[src/rtl/logic_alu_arbiter.sv]
// Two-requester round-robin front end for one 8-bit logic unit (AND/OR/XOR/NOT/MUX/DMUX).
// Latency: 2 cycles from accept to rsp_valid; holds RESP under backpressure; ready is combinational.
module logic_alu_arbiter #(
  parameter logic RR_INIT = 1'b0
) (
  input  logic       clk,
  input  logic       rst,
  input  logic       req0_valid,
  output logic       req0_ready,
  input  logic [7:0] req0_a,
  input  logic [7:0] req0_b,
  input  logic [2:0] req0_op,
  input  logic       req1_valid,
  output logic       req1_ready,
  input  logic [7:0] req1_a,
  input  logic [7:0] req1_b,
  input  logic [2:0] req1_op,
  output logic       rsp_valid,
  input  logic       rsp_ready,
  output logic [7:0] rsp_data,
  output logic       rsp_id,
  output logic       rsp_err,
  output logic [7:0] done_cnt0,
  output logic [7:0] done_cnt1,
  output logic       busy
);

  typedef enum logic [1:0] {
    S_IDLE = 2'd0,
    S_EXEC = 2'd1,
    S_RESP = 2'd2
  } state_t;

  state_t     r_state;
  state_t     w_next;
  logic       r_prio;
  logic       w_gnt0;
  logic       w_gnt1;
  logic       w_accept;
  logic       w_rsp_done;

  logic [7:0] r_a;
  logic [7:0] r_b;
  logic [2:0] r_op;
  logic       r_id;

  logic [7:0] w_alu_data;
  logic       w_alu_err;

  logic       r_rsp_valid;
  logic [7:0] r_rsp_data;
  logic       r_rsp_id;
  logic       r_rsp_err;
  logic [7:0] r_cnt0;
  logic [7:0] r_cnt1;
  logic       r_busy;

  // Contention goes to the priority holder; a lone requester always wins.
  always_comb begin
    w_gnt0 = 1'b0;
    w_gnt1 = 1'b0;
    if (req0_valid && req1_valid) begin
      w_gnt0 = ~r_prio;
      w_gnt1 = r_prio;
    end else begin
      w_gnt0 = req0_valid;
      w_gnt1 = req1_valid;
    end
  end

  assign w_accept   = (r_state == S_IDLE) && (req0_valid || req1_valid);
  assign w_rsp_done = (r_state == S_RESP) && rsp_ready;
  assign req0_ready = (r_state == S_IDLE) && w_gnt0;
  assign req1_ready = (r_state == S_IDLE) && w_gnt1;

  always_ff @(posedge clk) begin
    if (rst) begin
      r_state <= S_IDLE;
    end else begin
      r_state <= w_next;
    end
  end

  always_comb begin
    w_next = r_state;
    case (r_state)
      S_IDLE: begin
        if (w_accept) begin
          w_next = S_EXEC;
        end
      end
      S_EXEC: begin
        w_next = S_RESP;
      end
      S_RESP: begin
        if (rsp_ready) begin
          w_next = S_IDLE;
        end
      end
      default: begin
        w_next = S_IDLE;
      end
    endcase
  end

  // Operands are frozen from accept until the block returns to IDLE.
  always_ff @(posedge clk) begin
    if (rst) begin
      r_a    <= 8'h00;
      r_b    <= 8'h00;
      r_op   <= 3'b000;
      r_id   <= 1'b0;
      r_prio <= RR_INIT;
    end else if (w_accept) begin
      r_a    <= w_gnt1 ? req1_a  : req0_a;
      r_b    <= w_gnt1 ? req1_b  : req0_b;
      r_op   <= w_gnt1 ? req1_op : req0_op;
      r_id   <= w_gnt1;
      r_prio <= ~w_gnt1;
    end
  end

  always_comb begin
    w_alu_data = 8'h00;
    w_alu_err  = 1'b0;
    case (r_op)
      3'b000: w_alu_data = r_a & r_b;
      3'b001: w_alu_data = r_a | r_b;
      3'b010: w_alu_data = r_a ^ r_b;
      3'b011: w_alu_data = ~r_a;
      3'b100: w_alu_data = {7'b0, r_a[r_b[2:0]]};
      3'b101: w_alu_data = {7'b0, r_a[0]} << r_b[2:0];
      default: begin
        w_alu_data = 8'h00;
        w_alu_err  = 1'b1;
      end
    endcase
  end

  always_ff @(posedge clk) begin
    if (rst) begin
      r_rsp_valid <= 1'b0;
      r_rsp_data  <= 8'h00;
      r_rsp_id    <= 1'b0;
      r_rsp_err   <= 1'b0;
    end else if (r_state == S_EXEC) begin
      r_rsp_valid <= 1'b1;
      r_rsp_data  <= w_alu_data;
      r_rsp_id    <= r_id;
      r_rsp_err   <= w_alu_err;
    end else if (w_rsp_done) begin
      r_rsp_valid <= 1'b0;
    end
  end

  always_ff @(posedge clk) begin
    if (rst) begin
      r_cnt0 <= 8'h00;
      r_cnt1 <= 8'h00;
      r_busy <= 1'b0;
    end else begin
      r_busy <= (w_next != S_IDLE);
      if (w_rsp_done) begin
        if (r_rsp_id) begin
          r_cnt1 <= r_cnt1 + 8'd1;
        end else begin
          r_cnt0 <= r_cnt0 + 8'd1;
        end
      end
    end
  end

  assign rsp_valid = r_rsp_valid;
  assign rsp_data  = r_rsp_data;
  assign rsp_id    = r_rsp_id;
  assign rsp_err   = r_rsp_err;
  assign done_cnt0 = r_cnt0;
  assign done_cnt1 = r_cnt1;
  assign busy      = r_busy;

endmodule

[config.mk]
export PLATFORM = ihp-sg13g2
export DESIGN_NAME = logic_alu_arbiter
export DESIGN_NICKNAME = d
export VERILOG_FILES = /design/src/rtl/logic_alu_arbiter.sv
export SDC_FILE = /design/constraint.sdc
export NUM_CORES = 1
export LEC_CHECK = 0
export BUFFER_PORTS_ARGS = -buffer_cell sg13g2_buf_4
export CORE_MARGIN = 20
export CORE_UTILIZATION = 55
export DETAILED_ROUTE_END_ITERATION = 7
export HOLD_SLACK_MARGIN = 0.03
export PLACE_DENSITY = 0.82
export SYNTH_ARGS = -nofsm -noshare
export SYNTH_HDL_FRONTEND = slang
export SYNTH_SLANG_ARGS = --single-unit
[constraint.sdc]
create_clock -name clk -period 1.3 [get_ports clk]
set_clock_uncertainty 0.15 [all_clocks]
set_input_delay 0.065 -clock clk [delete_from_list [all_inputs] [get_ports clk]]
set_output_delay 0.065 -clock clk [all_outputs]
set_load 0.005 [all_outputs]
After elaboration in Yosys (flattened, before gate mapping)
Cells that the tools add are included.
{ "word_totals": {"inputBits": 43, "output_inout_bits": 30, "register_bits": 51} }
{ "op_classes": {"bitwise": 7, "shift": 1, "n_eq_ne": 7, "mux": 14, "n_reduce_logical": 13, "add_sub_neg": 2, "magnitude_cmp": 1} }
{ "op_table": {"columns": ["op", "count"], "rows": [
  ["$pmux W8 S6", 1],
  ["$add A8 B1 Y8 const B", 2],
  ["$mux W8", 2],
  ["$and A8 B8 Y8", 1],
  ["$not A8 Y8", 1],
  ["$or A8 B8 Y8", 1],
  ["$shl A1 B3 Y8", 1],
  ["$xor A8 B8 Y8", 1],
  ["$eq A3 B2 Y1 const B", 2],
  ["$eq A3 B3 Y1 const B", 2],
  ["$mux W1", 6],
  ["$pmux W2 S3", 1],
  ["$reduce_or A6 Y1", 1],
  ["$logic_and A1 B1 Y1", 5],
  ["$lt A3 B4 Y1 const B", 1],
  ["$mux W2", 2],
  ["$reduce_and A2 Y1", 2],
  ["$reduce_bool A2 Y1", 2],
  ["$bmux W1 S3", 1],
  ["$eq A3 B1 Y1 const B", 1],
  ["$logic_not A3 Y1", 1],
  ["$mux W3", 1],
  ["$not A1 Y1", 3],
  ["$eq A2 B1 Y1 const B", 1],
  ["3 further kinds", 3]
]} }

Longest topological paths before layout
Gate-level depths: netlist of run 1.
{ "depth": {"word_depth": 5, "mapped_depth": 7} }

Worst setup path before layout of run 1
OpenSTA, ideal clock, no wires.
{ "synth_path": {"path_kind": "flip-flop to flip-flop", "startpoint": "register r_state[1]", "endpoint": "register r_cnt0[3], in the netlist done_cnt0[3]", "slack_ps": 156, "arrival_ps": 870, "stages_incl_launch_ff": 6, "setup_time_ps": 124, "n_path_buf": 0, "t_required_ps": 1026, "path_cell_list": "dfrbpq_1 > nand3b_1 > nor2_1 > and4_1 > xnor2_1 > nor2_1"} }
{ "synth_between": {"elab_chain_len": 3} }
{ "synth_rtl": {"columns": ["element", "line", "text"], "rows": [
  ["start: declaration", "34", "state_t r_state;"],
  ["start signal: assignment", "80", "r_state <= w_next;"],
  ["$eq A2 B2 Y1", "72", "assign w_rsp_done = (r_state == S_RESP) && rsp_ready;"],
  ["$logic_and A1 B1 Y1", "72", null],
  ["$reduce_and A2 Y1 (no line)", null, null],
  ["end signal: assignment", "167", "r_cnt0 <= r_cnt0 + 8'd1;"],
  ["end: declaration", "54", "logic [7:0] r_cnt0;"]
]} }
Every way passes these cells.
A chain may end at the register's enable or synchronous reset.

Worst setup path in the final report of run 1
{ "layout_path": {"startpoint": "input rsp_ready", "endpoint": "register r_cnt1[3], in the netlist done_cnt1[3]"} }
{ "layout_between": {"elab_chain_len": 2} }
{ "layout_rtl": {"columns": ["element", "line", "text"], "rows": [
  ["start: declaration", "19", "input logic rsp_ready,"],
  ["$logic_and A1 B1 Y1", "72", null],
  ["$reduce_and A2 Y1 (no line)", null, null],
  ["end signal: assignment", "165", "r_cnt1 <= r_cnt1 + 8'd1;"],
  ["end: declaration", "55", "logic [7:0] r_cnt1;"]
]} }
Every way passes these cells.

==> reports/qor_table.md, run 1 <==
| Group | Item | Reported |
| --- | --- | --- |
| status | Result of the run | finished, final reports clean |
| clock tree | Number of CTS-inserted buffers | 9 |
| clock tree | Number of levels the H-tree was split into | 3 |
| power and ir drop | Total internal power | 2870 µW |
| clock tree | Clock transition at path regs | 0.05 ns |
| drt | DRC violations left | 0 |
| finish | Number of nets at the end of the flow | 570 |
| min path | Sink of the worst hold path | r_prio$_SDFFE_PP0P_ |
| yosys | Number of synthesized register bits | 51 |
| timing | Post-Route Setup TNS | 0 ns |
| die | Core outline area | 9160 µm² |
| critical path | Crit path arrival time | 1.20 ns |
| power and ir drop | Part of the power in the clock network | 0.171 |
| die | Die width | 137 µm |
| placement | Number of placed instances with taps included | 473 |
| yosys | Flip-flop cell with the highest count after synthesis | dfrbpq_1 |
| placement | Post-Place Setup Slack | -0.0136 ns |
| timing | Final Max Tran Viols | 0 |
| timing | Fin. Hold Viols | 0 |
| timing | Setup violation total in the final timing report | 0 |
| die | Initial Utilization | 0.568 |
| finish | Share of final-layout standard cells stronger than drive strength 1 | 0.177 |
| drt | Detailed-route vias per instance | 5.51 |
| finish | Number of filler cells placed in the layout | 335 |
| finish | Count of placed standard cells in the final layout, fillers left out | 530 |
| die | Number of placed I/O pins | 73 |
| min path | Hold path cells | 6 |
| global routing | First-pass GRT wire length | 19000 µm |
| timing | Max Clk Rate | 0.815 GHz |
| clock tree | Maximum buffer depth of the clock tree | 2 |
| die | Number of tap cells added at floorplan | 0 |
| timing | Slew HR | 0.917 |
| power and ir drop | Power per cell area | 472 nW/µm² |
| die | Site row count | 25 |
| power and ir drop | Comb pwr share | 0.180 |
| critical path | Register-to-register setup slack | 0.08 ns |
| drt | Detailed-route wire length per cell | 22.4 µm |
| drt | Total via count after detailed routing | 2918 |
| flow run | Reported max-cap violation count | 0 |
| critical path | Worst endpoint required time | 1.27 ns |
| drt | Total iterations of the first detailed-routing run | 4 |
| critical path | Worst Setup End Kind | flip-flop |
| global routing | Initial antenna violation count | 0 |
| placement | Detailed placer's ending HPWL | 8710 µm |
| critical path | Top fanout value on the critical path | 5 |
| die | Area enclosed by the die boundary | 18900 µm² |
| finish | Layout Utilization | 0.830 |
| min path | Startpoint of the most critical hold path | req0_valid |
| timing | Setup repair after global routing missed its margin | true |
| critical path | Critical register-to-register path startpoint | r_state[1]$_SDFF_PP0_ |
| global routing | Overall Global Routing Usage | 0.0878 |
| power and ir drop | Relative contribution of sequential cells to total power | 0.648 |
| finish | Layout overhead on the synthesized area | 46.0% |
| placement | Port Buf Inserts | 72 |
| power and ir drop | LEAKAGE | 0.163 µW |
| critical path | Classification of the worst setup path | in2reg |
| power and ir drop | Sw Ratio | 0.200 |
| yosys | Synth cell types | 28 |
| yosys | Count of yosys warnings during synthesis | 1 |
| timing | Minimum setup slack in the final design | 0.0725 ns |
| power and ir drop | Max VDD drop | 0.00478 V |
| timing | Pins over their fanout limit | 0 |
| drt | Final ANT Viol Nets | 0 |
| clock tree | CTS root buf | buf_4 |
| power and ir drop | Total net switching power | 718 µW |
| critical path | Worst reg-to-reg path cell count | 6 |
| yosys | Avg Cell Area, Syn | 15.5 µm² |
| yosys | Share of synthesized area occupied by flip-flops and latches | 0.480 |
| yosys | Main area contributors after synthesis | dfrbpq_1 (48%), nor2_1 (11%), nor3_1 (6.4%) |
| drt | Final WL | 11900 µm |
| yosys | Area fraction of the dominant cell type after synthesis | 0.480 |
| timing | Least-Margin Pin Slew | 0.208 ns |
| placement | Area after detailed placement | 6740 µm² |
| global routing | Number of global-route vias before repair | 2879 |
| clock tree | Clock latency on the worst-skew pair | 0.23 ns |
| clock tree | CTS tree | built |
| finish | Final standard cell area without fillers | 7600 µm² |
| drt | Number of DRC violations after detailed-routing iteration 0 | 162 |
| finish | Ant. Diodes | 0 |
| critical path | Critical register-to-register path endpoint | done_cnt1[3]$_SDFFE_PP0P_ |
| die | Height of the die | 137 µm |
| global routing | GR Overflow Total | 0 |
| global routing | Maximum number of pins on one net before global-route repair | 9 |
| yosys | Gate count after technology mapping | 337 |
| clock tree | Total number of clock tree sinks | 51 |
| yosys | Netlist area before placement | 5210 µm² |
| timing | Fraction of the cycle the final worst path needs | 0.944 |
| timing | Period minus WS final | 1.23 ns |
| critical path | Startpoint type of the worst setup path | primary input |
| placement | Weighted congestion reported at the end of routability-driven placement | 0.537 |
| yosys | Cell type with the highest aggregate area in the netlist | dfrbpq_1 |
| min path | HP Class | in2reg |
## logic make-up after synthesis
family                 after synthesis  share of synthesized area
AO/OA/AOI/OAI                       54                     0.0989
XOR/XNOR                            16                     0.0446
buffers and inverters               31                     0.0401
flip-flops                          51                      0.480
multiplexers                        18                     0.0666
other                                1                    0.00139
AND/OR/NAND/NOR                    166                      0.269
## layout by cell type (no fill, tap or decap), types with 6 or more instances in the layout
cell,synthesis,layout
nor3_1,37,37
buf_1,16,28
nor2_1,77,75
buf_4,0,83
xnor2_1,6,6
nand3_1,10,10
xor2_1,10,10
dfrbpq_1,51,51
tiehi,1,51
a21oi_1,19,19
nand2b_1,6,6
a21o_1,6,6
dlygate4sd3_1,0,41
inv_1,12,17
nand2_1,10,10
mux2_1,17,17
o21ai_1,27,27
## layer usage
metal | wire, µm | GRT usage
Metal5 | 0 | 0
Metal4 | 446 | 0.00493
Metal3 | 4660 | 0.116
Metal2 | 6780 | 0.248
## flip-flops by register name (all words and copies together) (netlist names), 2 cells and up
register / count
done_cnt0: 8
done_cnt1: 8
r_a: 8
r_b: 8
r_op: 3
r_state: 2
rsp_data: 8
## how the worst max path moves through the flow
| stage | from | end | depth (start not counted) |
|---|---|---|---|
| after floorplan | r_state[1]$_SDFF_PP0_ | done_cnt0[3]$_SDFFE_PP0P_ | 5 |
| after global placement | r_state[1]$_SDFF_PP0_ | done_cnt0[3]$_SDFFE_PP0P_ | 5 |
| after global routing | r_state[1]$_SDFF_PP0_ | done_cnt1[3]$_SDFFE_PP0P_ | 6 |
| after detailed placement | r_state[1]$_SDFF_PP0_ | done_cnt0[3]$_SDFFE_PP0P_ | 5 |
| final | rsp_ready | done_cnt1[3]$_SDFFE_PP0P_ | 8 |
| after CTS | r_state[1]$_SDFF_PP0_ | req1_ready | 3 |
## through the flow
stage | hold WS (ns) | total power [µW]
floorplan | 0.0601 | 2670
global placement | 0.0736 | 2880
detailed placement | 0.0794 | 2910
CTS | 0.0333 | 3580
global route | 0.0618 | 3730
finish | 0.0623 | 3590
## Yosys cell counts (10+ instances only)
library cell / n
nor2_1: 77
buf_1: 16
a21oi_1: 19
dfrbpq_1: 51
nand2_1: 10
nor3_1: 37
o21ai_1: 27
xor2_1: 10
mux2_1: 17
inv_1: 12
nand3_1: 10
## timing repair
action,in CTS,in global routing
setup buffers,1,1
setup endpoints to repair,2,11
hold buffers,41,0
hold endpoints to repair,28,0
pin swaps,1,2
gates resized for setup,0,3
## power groups by stage
stage	registers [µW]	logic, µW	clock network [µW]
floorplan	2320	345	0
global placement	2350	531	0
detailed placement	2360	553	0
CTS	2330	634	625
global route	2340	715	680
finish	2330	648	614
## layout make-up
cell class,count,area [µm²],area share
Multi-Input combinational cell,254,2500,0.329
Sequential cell,51,2500,0.329
Timing Repair Buffer,148,2010,0.264
Tie cell,51,370,0.0487
Clock buffer,9,131,0.0172
Inverter,12,65.3,0.00859
Clock inverter,5,27.2,0.00358
## critical path, cell delays in order
cell and delay, ns:
dlygate4sd3_1 0.35, buf_4 0.09, nand3b_1 0.09, buf_4 0.12
nor2_1 0.14, and4_1 0.20, xnor2_1 0.09, nor2_1 0.04
Power figures use the tool's default switching activity.
==> run 2: changes to the inputs <==
- CORE_MARGIN: 20 -> 17
- MAX_ROUTING_LAYER: unset -> Metal4
==> run 2 against run 1 <==
  * Worst hold slack got worse by 0.0035 ns
  * Clock power fell by 2%
  * Fmax decreased by 1.9%
  * Total power decreased by 0.58%
  * Critical path depth stayed put
==> reports/qor_table.md, run 2 (synthesis results as in run 1) <==
| Group | Item | Reported | vs previous |
| --- | --- | --- | --- |
| timing | Fraction of the cycle the final worst path needs | 0.963 | was 0.944 |
| die | Initial Utilization | 0.568 | unchanged |
| drt | Detailed-route vias per instance | 5.34 | was 5.51 |
| drt | Total iterations of the first detailed-routing run | 4 | unchanged |
| finish | Final standard cell area without fillers | 7550 µm² | was 7600 µm² |
| placement | Area after detailed placement | 6720 µm² | was 6740 µm² |
| critical path | Startpoint type of the worst setup path | primary input | unchanged |
| global routing | Maximum number of pins on one net before global-route repair | 9 | unchanged |
| finish | Share of final-layout standard cells stronger than drive strength 1 | 0.177 | about the same |
| clock tree | Number of levels the H-tree was split into | 3 | unchanged |
| placement | Weighted congestion reported at the end of routability-driven placement | 0.712 | was 0.537 |
| clock tree | Clock transition at path regs | 0.05 ns | about the same |
| critical path | Kind of cell adding the most delay to the critical path | buffers and inverters | unchanged |
| placement | Post-Place Setup Slack | 0.0650 ns | was -0.0136 ns |
| global routing | GR Overflow Total | 0 | unchanged |
| power and ir drop | Comb pwr share | 0.179 | was 0.180 |
| timing | Fin. Hold Viols | 0 | unchanged |
| timing | Pins over their fanout limit | 0 | unchanged |
| die | Number of tap cells added at floorplan | 0 | unchanged |
| critical path | Worst reg-to-reg path cell count | 6 | unchanged |
| finish | Most frequent standard cell in the layout excluding fill and tap cells | buf_4 | unchanged |
| critical path | Library cell appearing most often on the critical path | nor2_1 |  |
| timing | Final Max Tran Viols | 0 | unchanged |
| clock tree | Clock latency on the worst-skew pair | 0.23 ns | about the same |
| clock tree | CTS tree | built | unchanged |
| drt | Number of DRC violations after detailed-routing iteration 0 | 213 | was 162 |
| timing | Setup violation total in the final timing report | 0 | unchanged |
| clock tree | Total number of clock tree sinks | 51 | unchanged |
| die | Area enclosed by the die boundary | 17200 µm² | was 18900 µm² |
| die | Height of the die | 131 µm | was 137 µm |
| min path | HP Class | in2reg | unchanged |
| power and ir drop | Sw Ratio | 0.197 | was 0.200 |
| critical path | Critical-path cell with the highest stage delay | dlygate4sd3_1 | unchanged |
| timing | Minimum setup slack in the final design | 0.0485 ns | was 0.0725 ns |
| die | Number of placed I/O pins | 73 | unchanged |
| placement | Detailed placer's ending HPWL | 7940 µm | was 8710 µm |
| critical path | Cell chain of the critical path | dlygate4sd3_1 -> buf_4 -> nand3b_1 -> buf_2 -> nor2_1 -> and4_1 -> xnor2_1 -> nor2_1 | was dlygate4sd3_1 -> buf_4 -> nand3b_1 -> buf_4 -> nor2_1 -> and4_1 -> xnor2_1 -> nor2_1 |
| global routing | Overall Global Routing Usage | 0.129 | was 0.0878 |
| timing | Post-Route Setup TNS | 0 ns | unchanged |
| die | Die width | 131 µm | was 137 µm |
| critical path | Logic depth of the worst path, buffers included | 8 | unchanged |
| drt | Total via count after detailed routing | 2808 | was 2918 |
| placement | Port Buf Inserts | 72 | unchanged |
| global routing | Initial antenna violation count | 0 | unchanged |
| drt | DRC violations left | 0 | unchanged |
| timing | Slew HR | 0.906 | was 0.917 |
| power and ir drop | Total internal power | 2870 µW | about the same |
| drt | Detailed-route wire length per cell | 21.5 µm | was 22.4 µm |
| finish | Ant. Diodes | 0 | unchanged |
| finish | Number of nets at the end of the flow | 566 | was 570 |
| status | Result of the run | finished, final reports clean | unchanged |
| critical path | Worst Setup End Kind | flip-flop | unchanged |
| power and ir drop | Relative contribution of sequential cells to total power | 0.652 | was 0.648 |
| finish | Layout overhead on the synthesized area | 44.9% | was 46.0% |
| global routing | Number of global-route vias before repair | 2885 | was 2879 |
| min path | Hold path cells | 5 | was 6 |
| timing | Max Clk Rate | 0.799 GHz | was 0.815 GHz |
| power and ir drop | LEAKAGE | 0.163 µW | about the same |
| clock tree | Maximum buffer depth of the clock tree | 2 | unchanged |
| timing | Least-Margin Pin Slew | 0.235 ns | was 0.208 ns |
| power and ir drop | Max VDD drop | 0.00494 V | was 0.00478 V |
| timing | Period minus WS final | 1.25 ns | was 1.23 ns |
| clock tree | CTS root buf | buf_4 | unchanged |
| power and ir drop | Total net switching power | 702 µW | was 718 µW |
| power and ir drop | Part of the power in the clock network | 0.169 | was 0.171 |
| critical path | Classification of the worst setup path | in2reg | unchanged |
| die | Core outline area | 9160 µm² | unchanged |
| drt | Final WL | 11300 µm | was 11900 µm |
| clock tree | Number of CTS-inserted buffers | 9 | unchanged |
| finish | Number of filler cells placed in the layout | 345 | was 335 |
| critical path | Count of buffer and inverter cells on the critical path | 3 | unchanged |
| critical path | Worst endpoint required time | 1.26 ns | was 1.27 ns |
| power and ir drop | Power per cell area | 473 nW/µm² | was 472 nW/µm² |
| critical path | Top fanout value on the critical path | 5 | unchanged |
| critical path | Maximum cell stage delay along the critical path | 0.35 ns | about the same |
| drt | Final ANT Viol Nets | 0 | unchanged |
| global routing | First-pass GRT wire length | 18400 µm | was 19000 µm |
| finish | Commonest cells after routing, fill and taps aside | buf_4 (81), nor2_1 (76), tiehi (51), dfrbpq_1 (50), dlygate4sd3_1 (40) | was buf_4 (83), nor2_1 (75), dfrbpq_1 (51), tiehi (51), dlygate4sd3_1 (41) |
| timing | Setup repair after global routing missed its margin | false | was true |
| critical path | Crit path arrival time | 1.21 ns | was 1.20 ns |
| die | Site row count | 25 | unchanged |
| flow run | Reported max-cap violation count | 0 | unchanged |
## run 2: changes by cell type in the layout (fill, tap and decap cells not counted), sizes merged
cell | before | now
dlygate4sd3 | 41 | 40
buf | 116 | 113
## run 2: path summary, 6_finish.rpt
check                        start                         to  slack [ns]
max                      rsp_ready  done_cnt0[3]$_SDFFE_PP0P_        0.05
min                     req1_valid        r_prio$_SDFFE_PP0P_        0.06
max reg2reg  r_state[0]$_SDFF_PP0_  done_cnt0[3]$_SDFFE_PP0P_        0.08
min reg2reg   rsp_err$_SDFFE_PP0P_       rsp_err$_SDFFE_PP0P_        0.15
## run 2: repair_timing
action,in CTS,in global routing
hold buffers,40,0
endpoints found under the hold margin,29,0
gates resized for setup,0,4
setup buffers,0,1
setup endpoints to repair,0,26
## run 2: power groups by stage
| stage | Sequential, µW | Combinational [µW] | Clock, µW |
|---|---|---|---|
| finish | 2330 | 640 | 602 |
| CTS | 2320 | 621 | 618 |
| global route | 2330 | 704 | 678 |
| global placement | 2350 | 526 | 0 |
| floorplan | 2320 | 345 | 0 |
| detailed placement | 2350 | 543 | 0 |
## run 2: final cells by class
class                      count  area [µm²]  share of cell area
clock buffer                   9         131              0.0173
sequential                    51        2500               0.331
tie                           51         370              0.0490
inverter                      12        65.3             0.00865
timing repair buffer         144        1960               0.259
clock inverter                 5        27.2             0.00361
multi-input combinational    254        2500               0.331
## run 2: tightest hold or removal path, delay by kind of cell
kind	cells	cell delay, ns
AOI/OAI and AO/OA	2	0.12
buffers and inverters	1	0.07
and+or+nand+nor	2	0.15
## run 2: metrics by stage
| stage | power (µW) | instances | hold slack, ns | utilization |
|---|---|---|---|---|
| finish | 3570 | 526 | 0.0588 | 0.824 |
| global route | 3720 | 526 | 0.0560 | 0.824 |
| CTS | 3560 | 525 | 0.0348 | 0.822 |
| detailed placement | 2900 | 471 | 0.0847 | 0.733 |
| global placement | 2880 | 471 | 0.0852 | 0.733 |
| floorplan | 2670 | 387 | 0.0601 | - |
## run 2: layer usage
layer | vias up | global-route usage | share of wire | wire length, µm
Metal1 | 1503 | - | - | -
Metal2 | 1239 | 0.254 | 0.56 | 6380
Metal3 | 66 | 0.131 | 0.41 | 4580
Metal4 | 0 | 0 | 0.030 | 343
Metal5 | - | - | 0 | 0
==> run 3: changes to the inputs <==
- RECOVER_POWER: unset -> 50
==> run 3 against run 2 <==
  * Die area is the same
  * Worst setup slack gained 0.0067 ns
  * Total power shrank 0.28%
  * Largest cell class unchanged
  * Final cell count is the same
  * Critical endpoint unchanged
  * Critical path depth is the same
==> reports/qor_table.md, run 3 (synthesis results as in run 1) <==
| Group | Item | Reported | vs previous |
| --- | --- | --- | --- |
| flow run | Reported max-cap violation count | 0 | unchanged |
| global routing | First-pass GRT wire length | 18400 µm | unchanged |
| power and ir drop | Power per cell area | 471 nW/µm² | was 473 nW/µm² |
| clock tree | Number of levels the H-tree was split into | 3 | unchanged |
| placement | Weighted congestion reported at the end of routability-driven placement | 0.712 | unchanged |
| drt | Total iterations of the first detailed-routing run | 4 | unchanged |
| critical path | Kind of cell adding the most delay to the critical path | buffers and inverters | unchanged |
| min path | Startpoint of the most critical hold path | req1_valid | unchanged |
| global routing | Initial antenna violation count | 0 | unchanged |
| critical path | Crit path arrival time | 1.21 ns | about the same |
| die | Initial Utilization | 0.568 | unchanged |
| critical path | Cell chain of the critical path | dlygate4sd3_1 -> buf_4 -> nand3b_1 -> buf_2 -> nor2_1 -> and4_1 -> xnor2_1 -> nor2_1 | unchanged |
| power and ir drop | LEAKAGE | 0.158 µW | was 0.163 µW |
| timing | Post-Route Setup TNS | 0 ns | unchanged |
| clock tree | Clock transition at path regs | 0.05 ns | about the same |
| finish | Layout Utilization | 0.824 | unchanged |
| drt | Number of DRC violations after detailed-routing iteration 0 | 193 | was 213 |
| die | Site row count | 25 | unchanged |
| clock tree | Number of CTS-inserted buffers | 9 | unchanged |
| global routing | GR Overflow Total | 0 | unchanged |
| global routing | Maximum number of pins on one net before global-route repair | 9 | unchanged |
| critical path | Maximum cell stage delay along the critical path | 0.35 ns | about the same |
| critical path | Top fanout value on the critical path | 5 | unchanged |
| placement | Port Buf Inserts | 72 | unchanged |
| timing | Setup repair after global routing missed its margin | false | unchanged |
| finish | Share of final-layout standard cells stronger than drive strength 1 | 0.124 | was 0.177 |
| finish | Ant. Diodes | 0 | unchanged |
| die | Die width | 131 µm | unchanged |
| critical path | Timing startpoint of the critical path | rsp_ready | unchanged |
| drt | Final WL | 11300 µm | about the same |
| power and ir drop | Part of the power in the clock network | 0.169 | about the same |
| power and ir drop | Tot Pwr | 3560 µW | was 3570 µW |
| timing | Setup violation total in the final timing report | 0 | unchanged |
| die | Number of placed I/O pins | 73 | unchanged |
| power and ir drop | Total net switching power | 698 µW | was 702 µW |
| die | Number of tap cells added at floorplan | 0 | unchanged |
| drt | Metal4 Routed Length | 477 µm | was 343 µm |
| critical path | Count of buffer and inverter cells on the critical path | 3 | unchanged |
| placement | Detailed placer's ending HPWL | 7940 µm | unchanged |
| die | Area enclosed by the die boundary | 17200 µm² | unchanged |
| die | Core outline area | 9160 µm² | unchanged |
| clock tree | Clock latency on the worst-skew pair | 0.23 ns | about the same |
| timing | Period minus WS final | 1.24 ns | was 1.25 ns |
| global routing | Overall Global Routing Usage | 0.129 | unchanged |
| power and ir drop | Total internal power | 2860 µW | was 2870 µW |
| critical path | Worst Setup End Kind | flip-flop | unchanged |
| critical path | Startpoint type of the worst setup path | primary input | unchanged |
| clock tree | Total number of clock tree sinks | 51 | unchanged |
| timing | Final Hold Slack | 0.0587 ns | was 0.0588 ns |
| drt | Final ANT Viol Nets | 0 | unchanged |
| drt | Detailed-route vias per instance | 5.39 | was 5.34 |
| power and ir drop | Comb pwr share | 0.178 | was 0.179 |
| clock tree | CTS root buf | buf_4 | unchanged |
| finish | Commonest cells after routing, fill and taps aside | nor2_1 (76), buf_4 (53), tiehi (51), dfrbpq_1 (50), dlygate4sd3_1 (40) | was buf_4 (81), nor2_1 (76), tiehi (51), dfrbpq_1 (50), dlygate4sd3_1 (40) |
| clock tree | CTS tree | built | unchanged |
| timing | Final Max Tran Viols | 0 | unchanged |
| critical path | Library cell appearing most often on the critical path | nor2_1 | unchanged |
| placement | Number of placed instances with taps included | 471 | unchanged |
| power and ir drop | Sw Ratio | 0.196 | was 0.197 |
| critical path | Worst endpoint required time | 1.26 ns | about the same |
| finish | Number of filler cells placed in the layout | 345 | unchanged |
| drt | Total via count after detailed routing | 2834 | was 2808 |
| drt | DRC violations left | 0 | unchanged |
| timing | Slew HR | 0.907 | was 0.906 |
| drt | Routed Metal2 length | 6250 µm | was 6380 µm |
| critical path | Critical register-to-register path startpoint | r_state[1]$_SDFF_PP0_ | was r_state[0]$_SDFF_PP0_ |
| power and ir drop | Max VDD drop | 0.00562 V | was 0.00494 V |
| critical path | Critical-path cell with the highest stage delay | dlygate4sd3_1 | unchanged |
| finish | Count of placed standard cells in the final layout, fillers left out | 526 | unchanged |
| finish | Layout overhead on the synthesized area | 44.9% | unchanged |
| timing | Max Clk Rate | 0.803 GHz | was 0.799 GHz |
| die | Height of the die | 131 µm | unchanged |
| critical path | Classification of the worst setup path | in2reg | unchanged |
| clock tree | Maximum buffer depth of the clock tree | 2 | unchanged |
| finish | Number of nets at the end of the flow | 566 | unchanged |
| power and ir drop | Relative contribution of sequential cells to total power | 0.653 | was 0.652 |
| drt | Detailed-route wire length per cell | 21.4 µm | was 21.5 µm |
| min path | HP Class | in2reg | unchanged |
| timing | Fin. Hold Viols | 0 | unchanged |
| timing | Pins over their fanout limit | 0 | unchanged |
| timing | Fraction of the cycle the final worst path needs | 0.957 | was 0.963 |
| finish | Most frequent standard cell in the layout excluding fill and tap cells | nor2_1 | was buf_4 |
| global routing | Number of global-route vias before repair | 2885 | unchanged |
| timing | Least-Margin Pin Slew | 0.232 ns | was 0.235 ns |
| drt | Metal3 wire len | 4540 µm | was 4580 µm |
| status | Result of the run | finished, final reports clean | unchanged |
## run 3: layout make-up
cell class | count | area (µm²) | area share
clock buffers | 9 | 131 | 0.0173
clock inverters | 5 | 27.2 | 0.00361
inverters | 12 | 65.3 | 0.00865
multi-input cells | 254 | 2500 | 0.331
flip-flops and latches | 51 | 2500 | 0.331
tie cells | 51 | 370 | 0.0490
repair buffers | 144 | 1960 | 0.259
## run 3: power groups by stage
stage / clock [µW] / sequential, µW / combinational [µW]
finish: 602 / 2320 / 634
floorplan: 0 / 2320 / 345
global placement: 0 / 2350 / 526
detailed placement: 0 / 2350 / 543
CTS: 618 / 2320 / 621
global route: 678 / 2330 / 698
## run 3: final timing paths
kind         slack, ns                   endpoint  depth (start not counted)
max reg2reg       0.09  done_cnt0[3]$_SDFFE_PP0P_                          6
min reg2reg       0.14       rsp_err$_SDFFE_PP0P_                          2
max               0.06  done_cnt0[3]$_SDFFE_PP0P_                          8
min               0.06        r_prio$_SDFFE_PP0P_                          5
## run 3: tightest hold or removal path: cells and delay by family
family / cells / cell delay (ns)
AOI/OAI and AO/OA: 2 / 0.12
and+or+nand+nor: 2 / 0.15
buffers and inverters: 1 / 0.07
## run 3: stage by stage
stage / cell area, µm² / worst slack [ns]
floorplan: 5570 / 0.156
global placement: 6720 / 0.101
detailed placement: 6720 / 0.0650
CTS: 7530 / 0.0146
global route: 7550 / 0.00894
finish: 7550 / 0.0553
## run 3: repair_timing
action | 4_1_cts | 5_1_grt
setup endpoints to repair | 0 | 26
resized for setup | 0 | 4
hold buffers | 40 | 0
setup buffers | 0 | 1
hold endpoints to repair | 29 | 0
## run 3: routing by layer
metal,track usage,vias to the layer above,part of all wire
Metal5,-,-,0
Metal3,0.131,80,0.40
Metal2,0.254,1248,0.55
Metal1,-,1506,-
Metal4,0,0,0.042
